[config.mk]
export PLATFORM = ihp-sg13g2
export DESIGN_NAME = result_packer
export DESIGN_NICKNAME = d
export VERILOG_FILES = /design/src/rtl/result_packer.sv
export SDC_FILE = /design/constraint.sdc
export NUM_CORES = 1
export LEC_CHECK = 0
export ABC_AREA = 1
export BUFFER_PORTS_ARGS = -buffer_cell sg13g2_buf_2
export CAP_MARGIN = 15
export CORE_MARGIN = 22
export CORE_UTILIZATION = 40
export CTS_CLUSTER_DIAMETER = 60
export DETAILED_ROUTE_END_ITERATION = 8
export GPL_TIMING_DRIVEN = 0
export HOLD_SLACK_MARGIN = 0.1
export SKIP_CTS_REPAIR_TIMING = 1
export SYNTH_ARGS = -nofsm -noshare
export SYNTH_HDL_FRONTEND = slang
export SYNTH_SLANG_ARGS = --single-unit
[constraint.sdc]
create_clock -name clk_i -period 0.9 [get_ports clk_i]
set_input_delay 0.09 -clock clk_i [delete_from_list [all_inputs] [get_ports clk_i]]
set_output_delay 0.09 -clock clk_i [all_outputs]
set_load 0.05 [all_outputs]
[src/rtl/result_packer.sv]
// result_packer: captures an ALU result and serializes it as a framed packet on a valid/ready byte stream
module result_packer #(
  parameter int datawidth_p = 8,
  parameter int result_width_p = 32,
  parameter int header_en_p = 1
) (
  input  logic                      clk_i,
  input  logic                      rst_i,
  input  logic                      start_i,
  input  logic [7:0]                opcode_i,
  input  logic [result_width_p-1:0] result_i,
  output logic                      busy_o,
  output logic                      done_o,
  output logic                      valid_o,
  output logic [datawidth_p-1:0]    data_o,
  input  logic                      ready_i
);
  localparam int nb = result_width_p / 8;
  localparam int tot = (header_en_p != 0 ? 4 : 0) + nb;
  localparam int ofs = header_en_p != 0 ? 0 : 4;
  localparam int iw = $clog2(4 + nb);
  localparam logic [15:0] len = 16'(4 + nb);
  localparam logic [iw-1:0] last = iw'(tot - 1);
  typedef enum logic [1:0] {StIdle, StHdr, StData, StDone} state_t;
  state_t state, state_n;
  logic [iw-1:0] idx, idx_n;
  logic [7:0] op_q, op_n;
  logic [result_width_p-1:0] res_q, res_n;
  logic [datawidth_p-1:0] data_n;
  function automatic logic [datawidth_p-1:0] pick(input logic [iw-1:0] k, input logic [7:0] op,
                                                  input logic [result_width_p-1:0] res);
    logic [8*(4+nb)-1:0] s;
    s = {op, 8'h00, len[7:0], len[15:8], res} >> (8 * (3 + nb - ofs - int'(k)));
    return s[datawidth_p-1:0];
  endfunction
  always_comb begin
    state_n = state;
    idx_n = idx;
    op_n = op_q;
    res_n = res_q;
    data_n = data_o;
    if (state == StIdle) begin
      if (start_i) begin
        op_n = opcode_i;
        res_n = result_i;
        idx_n = '0;
        data_n = pick('0, opcode_i, result_i);
        state_n = header_en_p != 0 ? StHdr : StData;
      end
    end else if (state == StDone) begin
      state_n = StIdle;
    end else if (ready_i) begin
      if (idx == last) begin
        state_n = StDone;
      end else begin
        idx_n = idx + iw'(1);
        data_n = pick(idx_n, op_q, res_q);
        state_n = (header_en_p != 0 && int'(idx_n) < 4) ? StHdr : StData;
      end
    end
  end
  always_ff @(posedge clk_i) begin
    if (rst_i) begin
      state <= StIdle;
      idx <= '0;
      op_q <= '0;
      res_q <= '0;
      data_o <= '0;
      valid_o <= 1'b0;
      busy_o <= 1'b0;
      done_o <= 1'b0;
    end else begin
      state <= state_n;
      idx <= idx_n;
      op_q <= op_n;
      res_q <= res_n;
      data_o <= data_n;
      valid_o <= state_n == StHdr || state_n == StData;
      busy_o <= state_n != StIdle;
      done_o <= state_n == StDone;
    end
  end
endmodule

[ihp-sg13g2_excerpts/config.mk]
# From ihp-sg13g2/config.mk (excerpt)
# A value set with ?= is a default, which the design's own settings replace.
export DONT_USE_CELLS += \
sg13g2_lgcp_1 \
sg13g2_sighold \
sg13g2_slgcp_1 \
sg13g2_dfrbp_2
export CORE_MARGIN ?= 17.5
export PLACE_DENSITY ?= 0.65
export MIN_ROUTING_LAYER    ?= Metal2
export MAX_ROUTING_LAYER    ?= Metal5
[ihp-sg13g2_excerpts/tech.lef]
# From ihp-sg13g2/lef/sg13g2_tech.lef (excerpt)
LAYER Metal1
  TYPE ROUTING ;
  DIRECTION HORIZONTAL ;
  PITCH 0.42 ;
  WIDTH 0.16 ;
END Metal1
LAYER Metal2
  TYPE ROUTING ;
  DIRECTION VERTICAL ;
  PITCH 0.48 ;
  WIDTH 0.20 ;
END Metal2
LAYER Metal3
  TYPE ROUTING ;
  DIRECTION HORIZONTAL ;
  PITCH 0.42 ;
  WIDTH 0.20 ;
END Metal3
LAYER Metal4
  TYPE ROUTING ;
  DIRECTION VERTICAL ;
  PITCH 0.48 ;
  WIDTH 0.20 ;
END Metal4
LAYER Metal5
  TYPE ROUTING ;
  DIRECTION HORIZONTAL ;
  PITCH 0.42 ;
  WIDTH 0.20 ;
END Metal5
# From ihp-sg13g2/lef/sg13g2_stdcell.lef (excerpt)
SITE CoreSite
  CLASS CORE ;
  SIZE 0.48 BY 3.78 ;
END CoreSite
[ihp-sg13g2_excerpts/setRC.tcl]
# From ihp-sg13g2/setRC.tcl (excerpt)
# Resistance in kohm and capacitance in pF, per um of wire. Final timing uses extracted values instead.
set_layer_rc -layer Metal2 -resistance 2.53519E-03 -capacitance 1.69121E-04
set_layer_rc -layer Metal3 -resistance 1.54329E-03 -capacitance 1.82832E-04
set_layer_rc -layer Metal4 -resistance 6.31424E-04 -capacitance 1.66454E-04
set_layer_rc -layer Metal5 -resistance 6.84051E-04 -capacitance 8.57431E-05
set_wire_rc -signal -resistance 2.07259E-03 -capacitance 1.73072E-04
set_wire_rc -clock -resistance 2.48603E-03 -capacitance 1.44812E-04
[ihp-sg13g2_excerpts/cells.lib]
/* Excerpt of the cell library that the flow read, with its values unchanged. Cells: for some kinds
   of gate, the type with the most total area after synthesis of run 1. It also covers part of the
   worst setup path after layout of run 1. Some of that path's arcs have their delay table, in full.
   Other cells, attributes and tables are omitted. */
/* ihp-sg13g2/lib/sg13g2_stdcell_typ_1p20V_25C.lib */
library (sg13g2_stdcell_typ_1p20V_25C) {
  delay_model : table_lookup;
  capacitive_load_unit (1,pf);
  leakage_power_unit : "1pW";
  time_unit : "1ns";
  voltage_unit : "1V";
  nom_temperature : 25;
  nom_voltage : 1.2;
  operating_conditions (sg13g2_stdcell_typ_1p20V_25C) {
    process : 1;
    temperature : 25;
    voltage : 1.2;
  }
  lu_table_template (TIMING_DELAY_7x7ds1) {
    variable_1 : input_net_transition;
    variable_2 : total_output_net_capacitance;
  }
  cell (sg13g2_a21oi_1) {
    area : 9.072;
    cell_leakage_power : 114.477;
    pin (Y) {
      direction : "output";
      function : "!((A1*A2)+B1)";
      max_capacitance : 0.3;
    }
    pin (A1) {
      direction : "input";
      capacitance : 0.00301392;
      rise_capacitance : 0.00298592;
      fall_capacitance : 0.00304192;
    }
    pin (A2) {
      direction : "input";
      capacitance : 0.00304949;
      rise_capacitance : 0.00309582;
      fall_capacitance : 0.00300316;
    }
    pin (B1) {
      direction : "input";
      capacitance : 0.00287829;
      rise_capacitance : 0.0029488;
      fall_capacitance : 0.00280779;
    }
  }
  cell (sg13g2_dfrbpq_1) {
    area : 48.9888;
    cell_leakage_power : 510.516;
    pin (Q) {
      direction : "output";
      function : "IQ";
      max_capacitance : 0.3;
    }
    pin (CLK) {
      direction : "input";
      capacitance : 0.00276968;
      rise_capacitance : 0.00296935;
      fall_capacitance : 0.00253673;
    }
    pin (D) {
      direction : "input";
      capacitance : 0.00141962;
      rise_capacitance : 0.00140953;
      fall_capacitance : 0.00142972;
    }
    pin (RESET_B) {
      direction : "input";
      capacitance : 0.00508666;
      rise_capacitance : 0.00509659;
      fall_capacitance : 0.00507838;
    }
    ff (IQ,IQN) {
      clear : "RESET_B'";
      clocked_on : "CLK";
      next_state : "D";
    }
  }
  cell (sg13g2_inv_1) {
    area : 5.4432;
    cell_leakage_power : 63.0032;
    pin (Y) {
      direction : "output";
      function : "!(A)";
      max_capacitance : 0.3;
    }
    pin (A) {
      direction : "input";
      capacitance : 0.00286745;
      rise_capacitance : 0.0029192;
      fall_capacitance : 0.00281571;
    }
  }
  cell (sg13g2_nand3_1) {
    area : 9.072;
    pin (Y) {
      direction : "output";
      function : "!(A*B*C)";
      max_capacitance : 0.3;
      timing () {
        related_pin : "C";
        timing_sense : negative_unate;
        timing_type : combinational;
        cell_fall (TIMING_DELAY_7x7ds1) {
          index_1 ("0.0186, 0.0966, 0.174, 0.3294, 0.6408, 1.263, 2.5074");
          index_2 ("0.001, 0.0234, 0.039, 0.0648, 0.108, 0.18, 0.3");
          values ( \
            "0.0571511, 0.192513, 0.285443, 0.439264, 0.696317, 1.12471, 1.839", \
            "0.0828929, 0.223763, 0.317191, 0.471129, 0.728545, 1.15743, 1.87152", \
            "0.099889, 0.250183, 0.344842, 0.499122, 0.756678, 1.18554, 1.8998", \
            "0.123249, 0.295429, 0.395541, 0.55316, 0.811579, 1.24064, 1.95658", \
            "0.153729, 0.37037, 0.482429, 0.65214, 0.919915, 1.35218, 2.06685", \
            "0.191117, 0.4857, 0.621321, 0.817591, 1.11162, 1.56554, 2.29138", \
            "0.248953, 0.650458, 0.832689, 1.07665, 1.42319, 1.93123, 2.70611" \
          );
        }
      }
    }
    pin (A) {
      direction : "input";
      capacitance : 0.00287977;
      rise_capacitance : 0.00291574;
      fall_capacitance : 0.0028438;
    }
    pin (B) {
      direction : "input";
      capacitance : 0.00300949;
      rise_capacitance : 0.00311491;
      fall_capacitance : 0.00290407;
    }
    pin (C) {
      direction : "input";
      capacitance : 0.00297917;
      rise_capacitance : 0.00310025;
      fall_capacitance : 0.00285809;
    }
  }
  cell (sg13g2_nor2b_2) {
    area : 12.7008;
    pin (Y) {
      direction : "output";
      function : "!(A+!B_N)";
      max_capacitance : 0.6;
      timing () {
        related_pin : "A";
        timing_sense : negative_unate;
        timing_type : combinational;
        cell_rise (TIMING_DELAY_7x7ds1) {
          index_1 ("0.0186, 0.0966, 0.174, 0.3294, 0.6408, 1.263, 2.5074");
          index_2 ("0.001, 0.0468, 0.078, 0.1296, 0.216, 0.36, 0.6");
          values ( \
            "0.0307219, 0.166918, 0.257092, 0.405377, 0.653767, 1.06762, 1.75655", \
            "0.0513053, 0.202243, 0.292557, 0.441398, 0.690123, 1.10406, 1.79484", \
            "0.0617032, 0.235822, 0.327424, 0.476224, 0.724669, 1.13937, 1.82792", \
            "0.0761514, 0.293664, 0.394833, 0.548381, 0.797729, 1.21153, 1.90119", \
            "0.0947806, 0.380969, 0.505954, 0.681406, 0.944173, 1.36145, 2.05083", \
            "0.118572, 0.500238, 0.662401, 0.883606, 1.19224, 1.64553, 2.34493", \
            "0.148311, 0.654464, 0.874507, 1.16672, 1.56439, 2.11179, 2.89584" \
          );
        }
      }
    }
    pin (A) {
      direction : "input";
      capacitance : 0.00567165;
      rise_capacitance : 0.00582798;
      fall_capacitance : 0.00551533;
    }
    pin (B_N) {
      direction : "input";
      capacitance : 0.00268047;
      rise_capacitance : 0.00272502;
      fall_capacitance : 0.00263592;
    }
  }
  cell (sg13g2_o21ai_1) {
    area : 9.072;
    cell_leakage_power : 126.64;
    pin (Y) {
      direction : "output";
      function : "!((A1+A2)*B1)";
      max_capacitance : 0.3;
    }
    pin (A1) {
      direction : "input";
      capacitance : 0.00337155;
      rise_capacitance : 0.00346418;
      fall_capacitance : 0.00327892;
    }
    pin (A2) {
      direction : "input";
      capacitance : 0.0033406;
      rise_capacitance : 0.00352754;
      fall_capacitance : 0.00315366;
    }
    pin (B1) {
      direction : "input";
      capacitance : 0.00320963;
      rise_capacitance : 0.00329962;
      fall_capacitance : 0.00311964;
    }
  }
}
== After elaboration in Yosys (flattened, before gate mapping) ==
Index checks and enable logic that the tools add are counted.

* Register bits after elaboration: 56

* Add/sub/neg operators: 2
* Magnitude comparators: 1
* Equality and inequality tests: 8
* Shift-type cells: 1
* Multiplexer cells: 16
* Reduce and logical (&&, ||, !) cells: 6

{| class="wikitable"
|+ Operator list
! operator !! number
|-
| 64-bit by 32-bit right shift with 8-bit output || 1
|-
| 8-bit two-way mux || 5
|-
| 3-bit two-way mux || 5
|-
| 2-bit two-way mux || 6
|-
| 2-bit == test (second input constant) || 3
|-
| 2-bit != test (second input constant) || 3
|-
| 4-bit AND reduction || 1
|-
| 2-bit nonzero test || 2
|-
| 3-bit by 3-bit subtractor with 4-bit output (first input constant) || 1
|-
| 3-bit by 1-bit adder with 3-bit output (second input constant) || 1
|-
| 3-bit == test (second input constant) || 1
|-
| 3-bit less-than comparator (second input constant) || 1
|-
| 2-bit by 1-bit == test with 1-bit output (second input constant) || 1
|-
| 2-bit logical NOT || 1
|-
| 2-bit AND reduction || 1
|-
| 1-bit logical OR || 1
|}

== Depth between registers and ports, before layout ==
Gate-level depths: netlist of run 1.

* Depth after elaboration: 9
* Mapped depth: 10
* Depth with buffers taken out: 8

== Least setup slack after synthesis of run 1 ==
No wires, ideal clock.

* Kind: reg2reg
* Start: register idx[0]
* End: register data_o[5]
* Library setup time: 0.122 ns
* Arrival time: 0.837 ns
* Required time: 0.778 ns
* Slack: -0.059 ns
* Cell stages (with the launch flop): 9
* Path buffers: 1
* Cell sequence: dfrbpq_1 -> nand3_1 -> nand2_2 -> nor2_2 -> nor2b_2 -> buf_8 -> nand2_2 -> nor2b_1 -> nor2_1

* Word-level cells in the longest chain between the ends: 7

{| class="wikitable"
|+ RTL lines
! item !! line !! source
|-
| start: declaration || 26 || <nowiki>logic [iw-1:0] idx, idx_n;</nowiki>
|-
| start signal: assignment || 74 || <nowiki>idx <= idx_n;</nowiki>
|-
| 3-bit by 1-bit adder with 3-bit output || 56 || <nowiki>idx_n = idx + iw'(1);</nowiki>
|-
| 3-bit by 3-bit subtractor with 4-bit output || 33 || <nowiki>s = {op, 8'h00, len[7:0], len[15:8], res} >> (8 * (3 + nb - ofs - int'(k)));</nowiki>
|-
| 64-bit by 32-bit right shift with 8-bit output || 33 ||
|-
| 8-bit two-way mux || 53 || <nowiki>if (idx == last) begin</nowiki>
|-
| 8-bit two-way mux || 52 || <nowiki>end else if (ready_i) begin</nowiki>
|-
| 8-bit two-way mux || 50 || <nowiki>end else if (state == StDone) begin</nowiki>
|-
| 8-bit two-way mux || 42 || <nowiki>if (state == StIdle) begin</nowiki>
|-
| end signal: assignment || 77 || <nowiki>data_o <= data_n;</nowiki>
|-
| end: declaration || 15 || <nowiki>output logic [datawidth_p-1:0] data_o,</nowiki>
|}

Several ways; a longest one is shown, not always the timed one. The select of a mux whose other input is x is not followed.
A chain may end at the register's enable or synchronous reset.

== Worst setup path after layout of run 1 ==
* Start: register idx[1]
* End: register data_o[0]

The elaborated chain is that of the path after synthesis.

== Use of the excerpt's cells after synthesis of run 1 ==
{| class="wikitable"
|+ Cells by type
! cell type !! number !! area of all instances (um2)
|-
| dfrbpq_1 || 52 || 2547.4
|-
| a21oi_1 || 50 || 453.6
|-
| o21ai_1 || 41 || 372.0
|-
| inv_1 || 51 || 277.6
|-
| nand3_1 || 4 || 36.3
|-
| nor2b_2 || 1 || 12.7
|-
| other types (15) || 107 || 973.8
|-
| all cells || 306 || 4673.3
|}

== Cell delays on the worst setup path of the routed design of run 1 ==
With extracted wires. A load is pins plus wire; the timer also models wire resistance, so a delay can differ from the table's value at that load.

* Kind: reg2reg
* Launch clock arrival: 0.2401 ns

{| class="wikitable"
|+ Arcs
! cell type !! arc !! edge in and out !! input wire delay (ns) !! input transition (ns) !! load capacitance (pF) !! cell delay (ns) !! output arrival (ns)
|-
| dfrbpq_2 || CLK to Q || rise to rise || 0.0000 || 0.0541 || 0.0096 || 0.1980 || 0.4381
|-
| buf_8 || A to X || rise to rise || 0.0001 || 0.0340 || 0.0356 || 0.0769 || 0.5151
|-
| nand3_1 || C to Y || rise to fall || 0.0002 || 0.0307 || 0.0157 || 0.1503 || 0.6656
|-
| nand2_2 || B to Y || fall to rise || 0.0001 || 0.1544 || 0.0064 || 0.0699 || 0.7356
|-
| nor2_2 || B to Y || rise to fall || 0.0000 || 0.0501 || 0.0096 || 0.0412 || 0.7769
|-
| nor2b_2 || A to Y || fall to rise || 0.0000 || 0.0492 || 0.0104 || 0.0680 || 0.8449
|-
| buf_8 || A to X || rise to rise || 0.0001 || 0.0632 || 0.0229 || 0.0861 || 0.9311
|-
| buf_16 || A to X || rise to rise || 0.0003 || 0.0264 || 0.0928 || 0.0776 || 1.0089
|-
| inv_16 || A to Y || rise to fall || 0.0004 || 0.0357 || 0.0405 || 0.0288 || 1.0381
|-
| o21ai_1 || A1 to Y || fall to rise || 0.0008 || 0.0179 || 0.0082 || 0.1172 || 1.1561
|-
| nor2_1 || A to Y || rise to fall || 0.0001 || 0.1148 || 0.0027 || 0.0607 || 1.2169
|}

* Arrival time: 1.2170 ns
* Required time: 1.0252 ns
* Slack: -0.1918 ns

==> key figures, run 1 <==
Cells and area
  • Layout cell share with drive strength beyond 1: 0.243
  • Nets: 531
  • Post-layout util: 0.585
  • Final instance area: ~6700 sq um
  • Layout Area Growth over Synthesis: 43.2%
  • # diodes: 0
  • Fin cells: 489

Power and ir drop
  • Max VDD drop: about 9 mV
  • Cell Pwr Density: 758 nW/um^2
  • Final Power: 5.07 mW
  • Leakage: 340 nW

GRT
  • Vias in the first global route: between 2000 and 2500
  • Overall Global Routing Usage: 0.0611
  • Global-route wire length before repair: 15.7 mm
  • Largest net degree at the start of global routing: 9
  • Initial antenna violation count: 0
  • Grt ovf: 0

CTS
  • Reg clk slew, reported paths: about 50 ps
  • Max Buffers Root-to-Sink: 2
  • H-tree depth: 3
  • Root Buffer: buf_4
  • Number of buffers created by CTS: 9
  • Clock Sink Count: 52
  • CTS tree: done
  • Worst-Skew Late Latency: 240 ps

Synth
  • Top cells by area in the synthesized netlist: dfrbpq_1 55%, a21oi_1 9.7%, o21ai_1 8.0%, inv_1 5.9%, nand2_1 4.8%
  • Top cell type's share of synthesized area: 0.545
  • Syn avg cell area: approximately 15 sq um
  • Yosys cell types: 21
  • #FFs+latches synth: 52
  • Post-Syn Area: 4670 sq um
  • Sequential share of the synthesized area: 0.545
  • Synth area leader: dfrbpq_1
  • Yosys Warn Count: 1
  • Cells after Synth: 306

STA
  • Max-fanout violation count: 0
  • Slew Limit Fails: 0
  • Max_slew headroom: 0.918
  • PnR worst setup slack: -192 ps
  • Clock Skew: 6.51 ps
  • Peak Freq: 0.916 GHz
  • Final Cycle Share: 1.21
  • # setup viols final: 43
  • Final hold violation count: 0
  • Worst slew pin tran: 206 ps
  • Fin crit period: 1090 ps
  • RSZ-0062 raised after global routing: yes

Drt
  • Initial DRC Count: 120
  • DRT Pass-1 Iters: 4
  • Overall routed net length: 10.7 mm
  • Metal4 WL: 205 microns
  • Metal2 Wirelength: between 5 and 6 mm
  • Via-to-Cell Ratio: 5.13
  • Detail Route Antenna Nets: 0
  • Drt wl/cell: between 20 and 25 microns
  • Via count: 2507
  • Metal3 routed WL: approximately 4.6 mm
  • Drt drc: 0

Setup path
  • Worst R2R Setup Slack: -190 ps
  • CP most frequent cell: buf_8
  • Max FO, Critical Path: 8
  • Crit path from: idx[1]
  • Worst Path Required: 1030 ps
  • Crit path DAT: 1220 ps
  • CP endpoint kind: flop
  • CP Launch Type: flop
  • Crit Reg-Reg Startpoint: idx[1]
  • Capturing point of the worst reg2reg path: data_o[0]
  • Max incr delay on CP: 200 ps
  • Worst r2r path cells: 10
  • Setup CP Type: flop to flop
  • Worst Setup EP: data_o[0]
  • Worst path slowest cell: dfrbpq_2
  • Worst path cell trace: buf_8 > nand3_1 > nand2_2 > nor2_2 > nor2b_2 > buf_8 > buf_16 > inv_16 > o21ai_1 > nor2_1

Place
  • Pre-CTS setup slack: -489 ps
  • PortBufs: 54
  • Post-DP HPWL: 8.06 mm
  • Placed cell area: 5630 sq um
  • Final Wtd Congestion: 0.513
  • Placed Cells: roughly 420

Floorplan
  • Core area: 11400 sq um
  • Die H: approximately 150 microns
  • Die W: 152 microns
  • Initial Util: 0.409
  • Cell row count: 28
  • Die ar.: 23100 sq um
  • Num ports: 55
  • Num tapcells: 0

Outcome
  • Status: complete, but fails checks
  • Failing checks: setup timing

Flow run
  • Max-Cap Viols: 0

Worst hold path
  • Hold Path Class: primary input to flop
[layer usage]
metal / share of wire / vias to the layer above / GRT usage
Metal1: - / 1345 / -
Metal5: 0 / - / 0
Metal3: 0.43 / 33 / 0.0973
Metal2: 0.55 / 1129 / 0.154
Metal4: 0.019 / 0 / 0
[layout make-up]
class	instances	area, sq um
tie cells	52	377
multi-input cells	185	1720
repair buffers	119	1410
flip-flops and latches	52	2550
clock buffers	9	131
inverters	52	314
clock inverters	4	21.8
plain buffers	16	163
fillers	624	4740
[through the flow]
stage | hold slack, ps | setup TNS, ps
after global placement | 237 | -8710
after detailed placement | 250 | -16890
after global routing | 123 | -6750
after CTS | -13.3 | -18250
final | 120 | -3810
after floorplan | 153 | -314
[registers in the layout (all words and copies together), names as in the netlist]
name / count
res_q: 32
idx: 3
state: 2
valid_o: 1
busy_o: 1
data_o: 8
op_q: 4
done_o: 1
[logic make-up (layout without fill, tap and decap cells)]
kind of cell,count (synthesis),after routing,synth area share
buf+inv,68,200,0.0971
xor+xnor,1,1,0.00311
other cells,1,52,0.00155
compound gates,106,106,0.211
simple gates,78,78,0.142
flops,52,52,0.545
[how the worst min path moves through the flow]
stage / slack, ps / cells past startpoint / endpoint / startpoint
final: 120 / 5 / data_o[4] / opcode_i[4]
after global routing: 120 / 5 / data_o[7] / opcode_i[7]
after CTS: -10 / 2 / state[1] / rst_i
after detailed placement: 250 / 2 / state[1] / rst_i
after global placement: 240 / 2 / state[1] / rst_i
after floorplan: 150 / 1 / state[1] / rst_i
[where the power goes]
| group | internal, mW | total (mW) | switching (mW) |
|---|---|---|---|
| Combinational | 0.358 | 0.777 | 0.419 |
| Sequential | 3.33 | 3.39 | 0.0604 |
| Clock | 0.383 | 0.904 | 0.521 |
| Total | 4.07 | 5.07 | 1.00 |
[critical path: cells and delay by family (launching register included)]
| family | cells | cell delay [ps] |
|---|---|---|
| buffers and inverters | 4 | 280 |
| AOI/OAI and AO/OA | 1 | 120 |
| and+or+nand+nor | 5 | 390 |
| DFF | 1 | 200 |
[cells in the mapped netlist]
cell       n
dfrbpq_1  52
inv_1     51
a21oi_1   50
o21ai_1   41
nand2_1   31
nor2_1    17
a22oi_1   15
buf_1      9
nand2_2    9
nor2_2     8
buf_2      5
nor2b_1    5
nand3_1    4
buf_8      2
inv_8      1
nand2b_1   1
nor2b_2    1
nor3_1     1
nor3_2     1
tiehi      1
xnor2_1    1
[cell usage in the layout (no fill, tap or decap), drive strengths merged]
master	Yosys	layout
buf	16	107
inv	52	56
tiehi	1	52
dfrbpq	52	52
a21oi	50	50
o21ai	41	41
nand2	40	40
dlygate4sd3	0	37
nor2	25	25
a22oi	15	15
nor2b	6	6
nand3	4	4
nor3	2	2
xnor2	1	1
nand2b	1	1
No activity file was read; power rests on OpenSTA's default activity.
==> run 2: changes to the inputs <==
- REMOVE_ABC_BUFFERS: not set -> 1
==> key figures, run 2 (synthesized netlist as in run 1, its figures left out) <==
Outcome
  • Status: complete, but fails checks
  • Failing checks: setup timing

Drt
  • Via-to-Cell Ratio: 5.07 (-1.1%)
  • Via count: 2526 (+0.76%)
  • DRT Pass-1 Iters: 4 (unchanged)
  • Drt wl/cell: 20.2 microns (-7.6%)
  • Detail Route Antenna Nets: 0 (unchanged)
  • Initial DRC Count: 158 (+32%)
  • Drt drc: 0 (unchanged)
  • Overall routed net length: 10.0 mm (-5.9%)

STA
  • Peak Freq: 0.959 GHz (+4.7%)
  • Max-fanout violation count: 0 (unchanged)
  • Fin crit period: 1040 ps (-48.9 ps)
  • # setup viols final: 39 (-9.3%)
  • PnR worst setup slack: -143 ps (+48.9 ps)
  • RSZ-0062 raised after global routing: yes
  • Clock Skew: 4.08 ps (-2.43 ps)
  • Final hold violation count: 0 (unchanged)
  • Worst slew pin tran: 221 ps (+14.9 ps)
  • Max_slew headroom: 0.912 (-0.00594)
  • Final Cycle Share: 1.16 (-0.0543)
  • Slew Limit Fails: 0 (unchanged)

GRT
  • Initial antenna violation count: 0 (unchanged)
  • Overall Global Routing Usage: 0.0562 (-0.00486)
  • Global-route wire length before repair: 14.7 mm (-6.2%)
  • Largest net degree at the start of global routing: 9 (unchanged)
  • Grt ovf: 0 (unchanged)
  • Vias in the first global route: 2361 (-4.5%)

Cells and area
  • Nets: 540 (+1.7%)
  • Commonest non-fill, non-tap cell in the layout: buf_2
  • Final instance area: 6890 sq um (+2.9%)
  • Layout cell share with drive strength beyond 1: 0.269 (+0.0257)
  • Layout Area Growth over Synthesis: 47.4%
  • Filler cells: 605 (-3.0%)
  • Max FFs per register: 32 (unchanged)
  • Top flop regs: res_q: 32 flops, data_o: 8 flops, op_q: 4 flops
  • # diodes: 0 (unchanged)
  • Largest reg by FF count: res_q
  • Commonest cells after routing, fill and taps aside: 65 x buf_2, 54 x inv_1, 52 x tiehi

Setup path
  • CP Launch Type: flop
  • Buf/Inv on CP: 2 (-2)
  • Levels on crit path: 9 (-1)
  • Max FO, Critical Path: 8 (unchanged)
  • Crit path DAT: 1150 ps (-70 ps)
  • CP most frequent cell: nand2_1
  • CP endpoint kind: flop
  • Worst Path Required: 1010 ps (-20 ps)
  • Worst r2r path cells: 9 (-1)
  • Setup CP Type: flop to flop
  • Worst path cell trace: buf_1 > nor2_2 > buf_1 > nand2_1 > nand3_1 > nand2_1 > nand2_1 > nand2_1 > a21oi_1
  • Cell family with most CP delay: simple AND/OR/NAND/NOR gates
  • Worst path slowest cell: dfrbpq_2
  • Max incr delay on CP: 220 ps (+20 ps)

Power and ir drop
  • Max VDD drop: 7.99 mV (-11%)
  • Leakage: 333 nW (-2.0%)
  • Final Power: 5.07 mW (-0.17%)
  • Cell Pwr Density: 735 nW/um^2 (-3.0%)

Floorplan
  • Num tapcells: 0 (unchanged)
  • Core area: 11400 sq um (unchanged)
  • Cell row count: 28 (unchanged)
  • Initial Util: 0.409 (unchanged)
  • Die ar.: 23100 sq um (unchanged)
  • Num ports: 55 (unchanged)
  • Die H: 152 microns (unchanged)
  • Die W: 152 microns (unchanged)

CTS
  • Worst-Skew Late Latency: 230 ps (about the same)
  • Number of buffers created by CTS: 9 (unchanged)
  • Reg clk slew, reported paths: 50 ps (about the same)
  • Root Buffer: buf_4
  • CTS tree: done
  • H-tree depth: 3 (unchanged)
  • Clock Sink Count: 52 (unchanged)
  • Max Buffers Root-to-Sink: 2 (unchanged)

Place
  • Placed cell area: 5540 sq um (-1.5%)
  • Post-DP HPWL: 7.44 mm (-7.7%)
  • Final Wtd Congestion: 0.496 (-3.3%)
  • Pre-CTS setup slack: -457 ps (+31.9 ps)
  • PortBufs: 54 (unchanged)

Worst hold path
  • WHS Path Cells: 5 (unchanged)
  • Hold Path Class: primary input to flop

Flow run
  • Max-Cap Viols: 0 (unchanged)
run 2: where the power goes:
part / switching, mW / internal [mW]
Clock: 0.487 / 0.382
Sequential: 0.0625 / 3.34
Combinational: 0.407 / 0.391
run 2: final timing paths:
path | from | end | slack (ps)
worst max-delay path | idx[1] | data_o[3] | -140
worst min-delay path | opcode_i[7] | data_o[7] | 130
worst max register to register | idx[1] | data_o[3] | -140
worst min register to register | res_q[17] | res_q[17] | 290
run 2: worst register-to-register path, stage delays in order (launching register included):
cell	delay (ps)
dfrbpq_2	220
buf_1	80
nor2_2	60
buf_1	190
nand2_1	100
nand3_1	60
nand2_1	60
nand2_1	50
nand2_1	50
a21oi_1	60
run 2: per-stage QoR:
stage | setup TNS [ps] | cells | util | hold WS [ps]
after floorplan | -48830 | 341 | - | 143
after global placement | -80280 | 395 | 0.470 | 278
after detailed placement | -18020 | 418 | 0.485 | 236
after CTS | -17840 | 431 | 0.498 | -13.9
after global routing | -7010 | 498 | 0.603 | 122
final | -2790 | 498 | 0.603 | 126
run 2: layout make-up:
type                            instances  area [sq um]  area share
Multi-Input combinational cell        185          1760       0.255
Timing Repair Buffer                  144          1750       0.253
Sequential cell                        52          2550       0.371
Inverter                               52           301      0.0437
Clock inverter                          4          21.8     0.00316
Tie cell                               52           377      0.0548
Clock buffer                            9           131      0.0190
run 2: routing by layer:
metal,up-vias,wire (microns),GRT usage
Metal3,64,3940,0.0827
Metal4,0,408,0
Metal2,1100,5690,0.151
Metal5,-,0,0
Metal1,1362,-,-
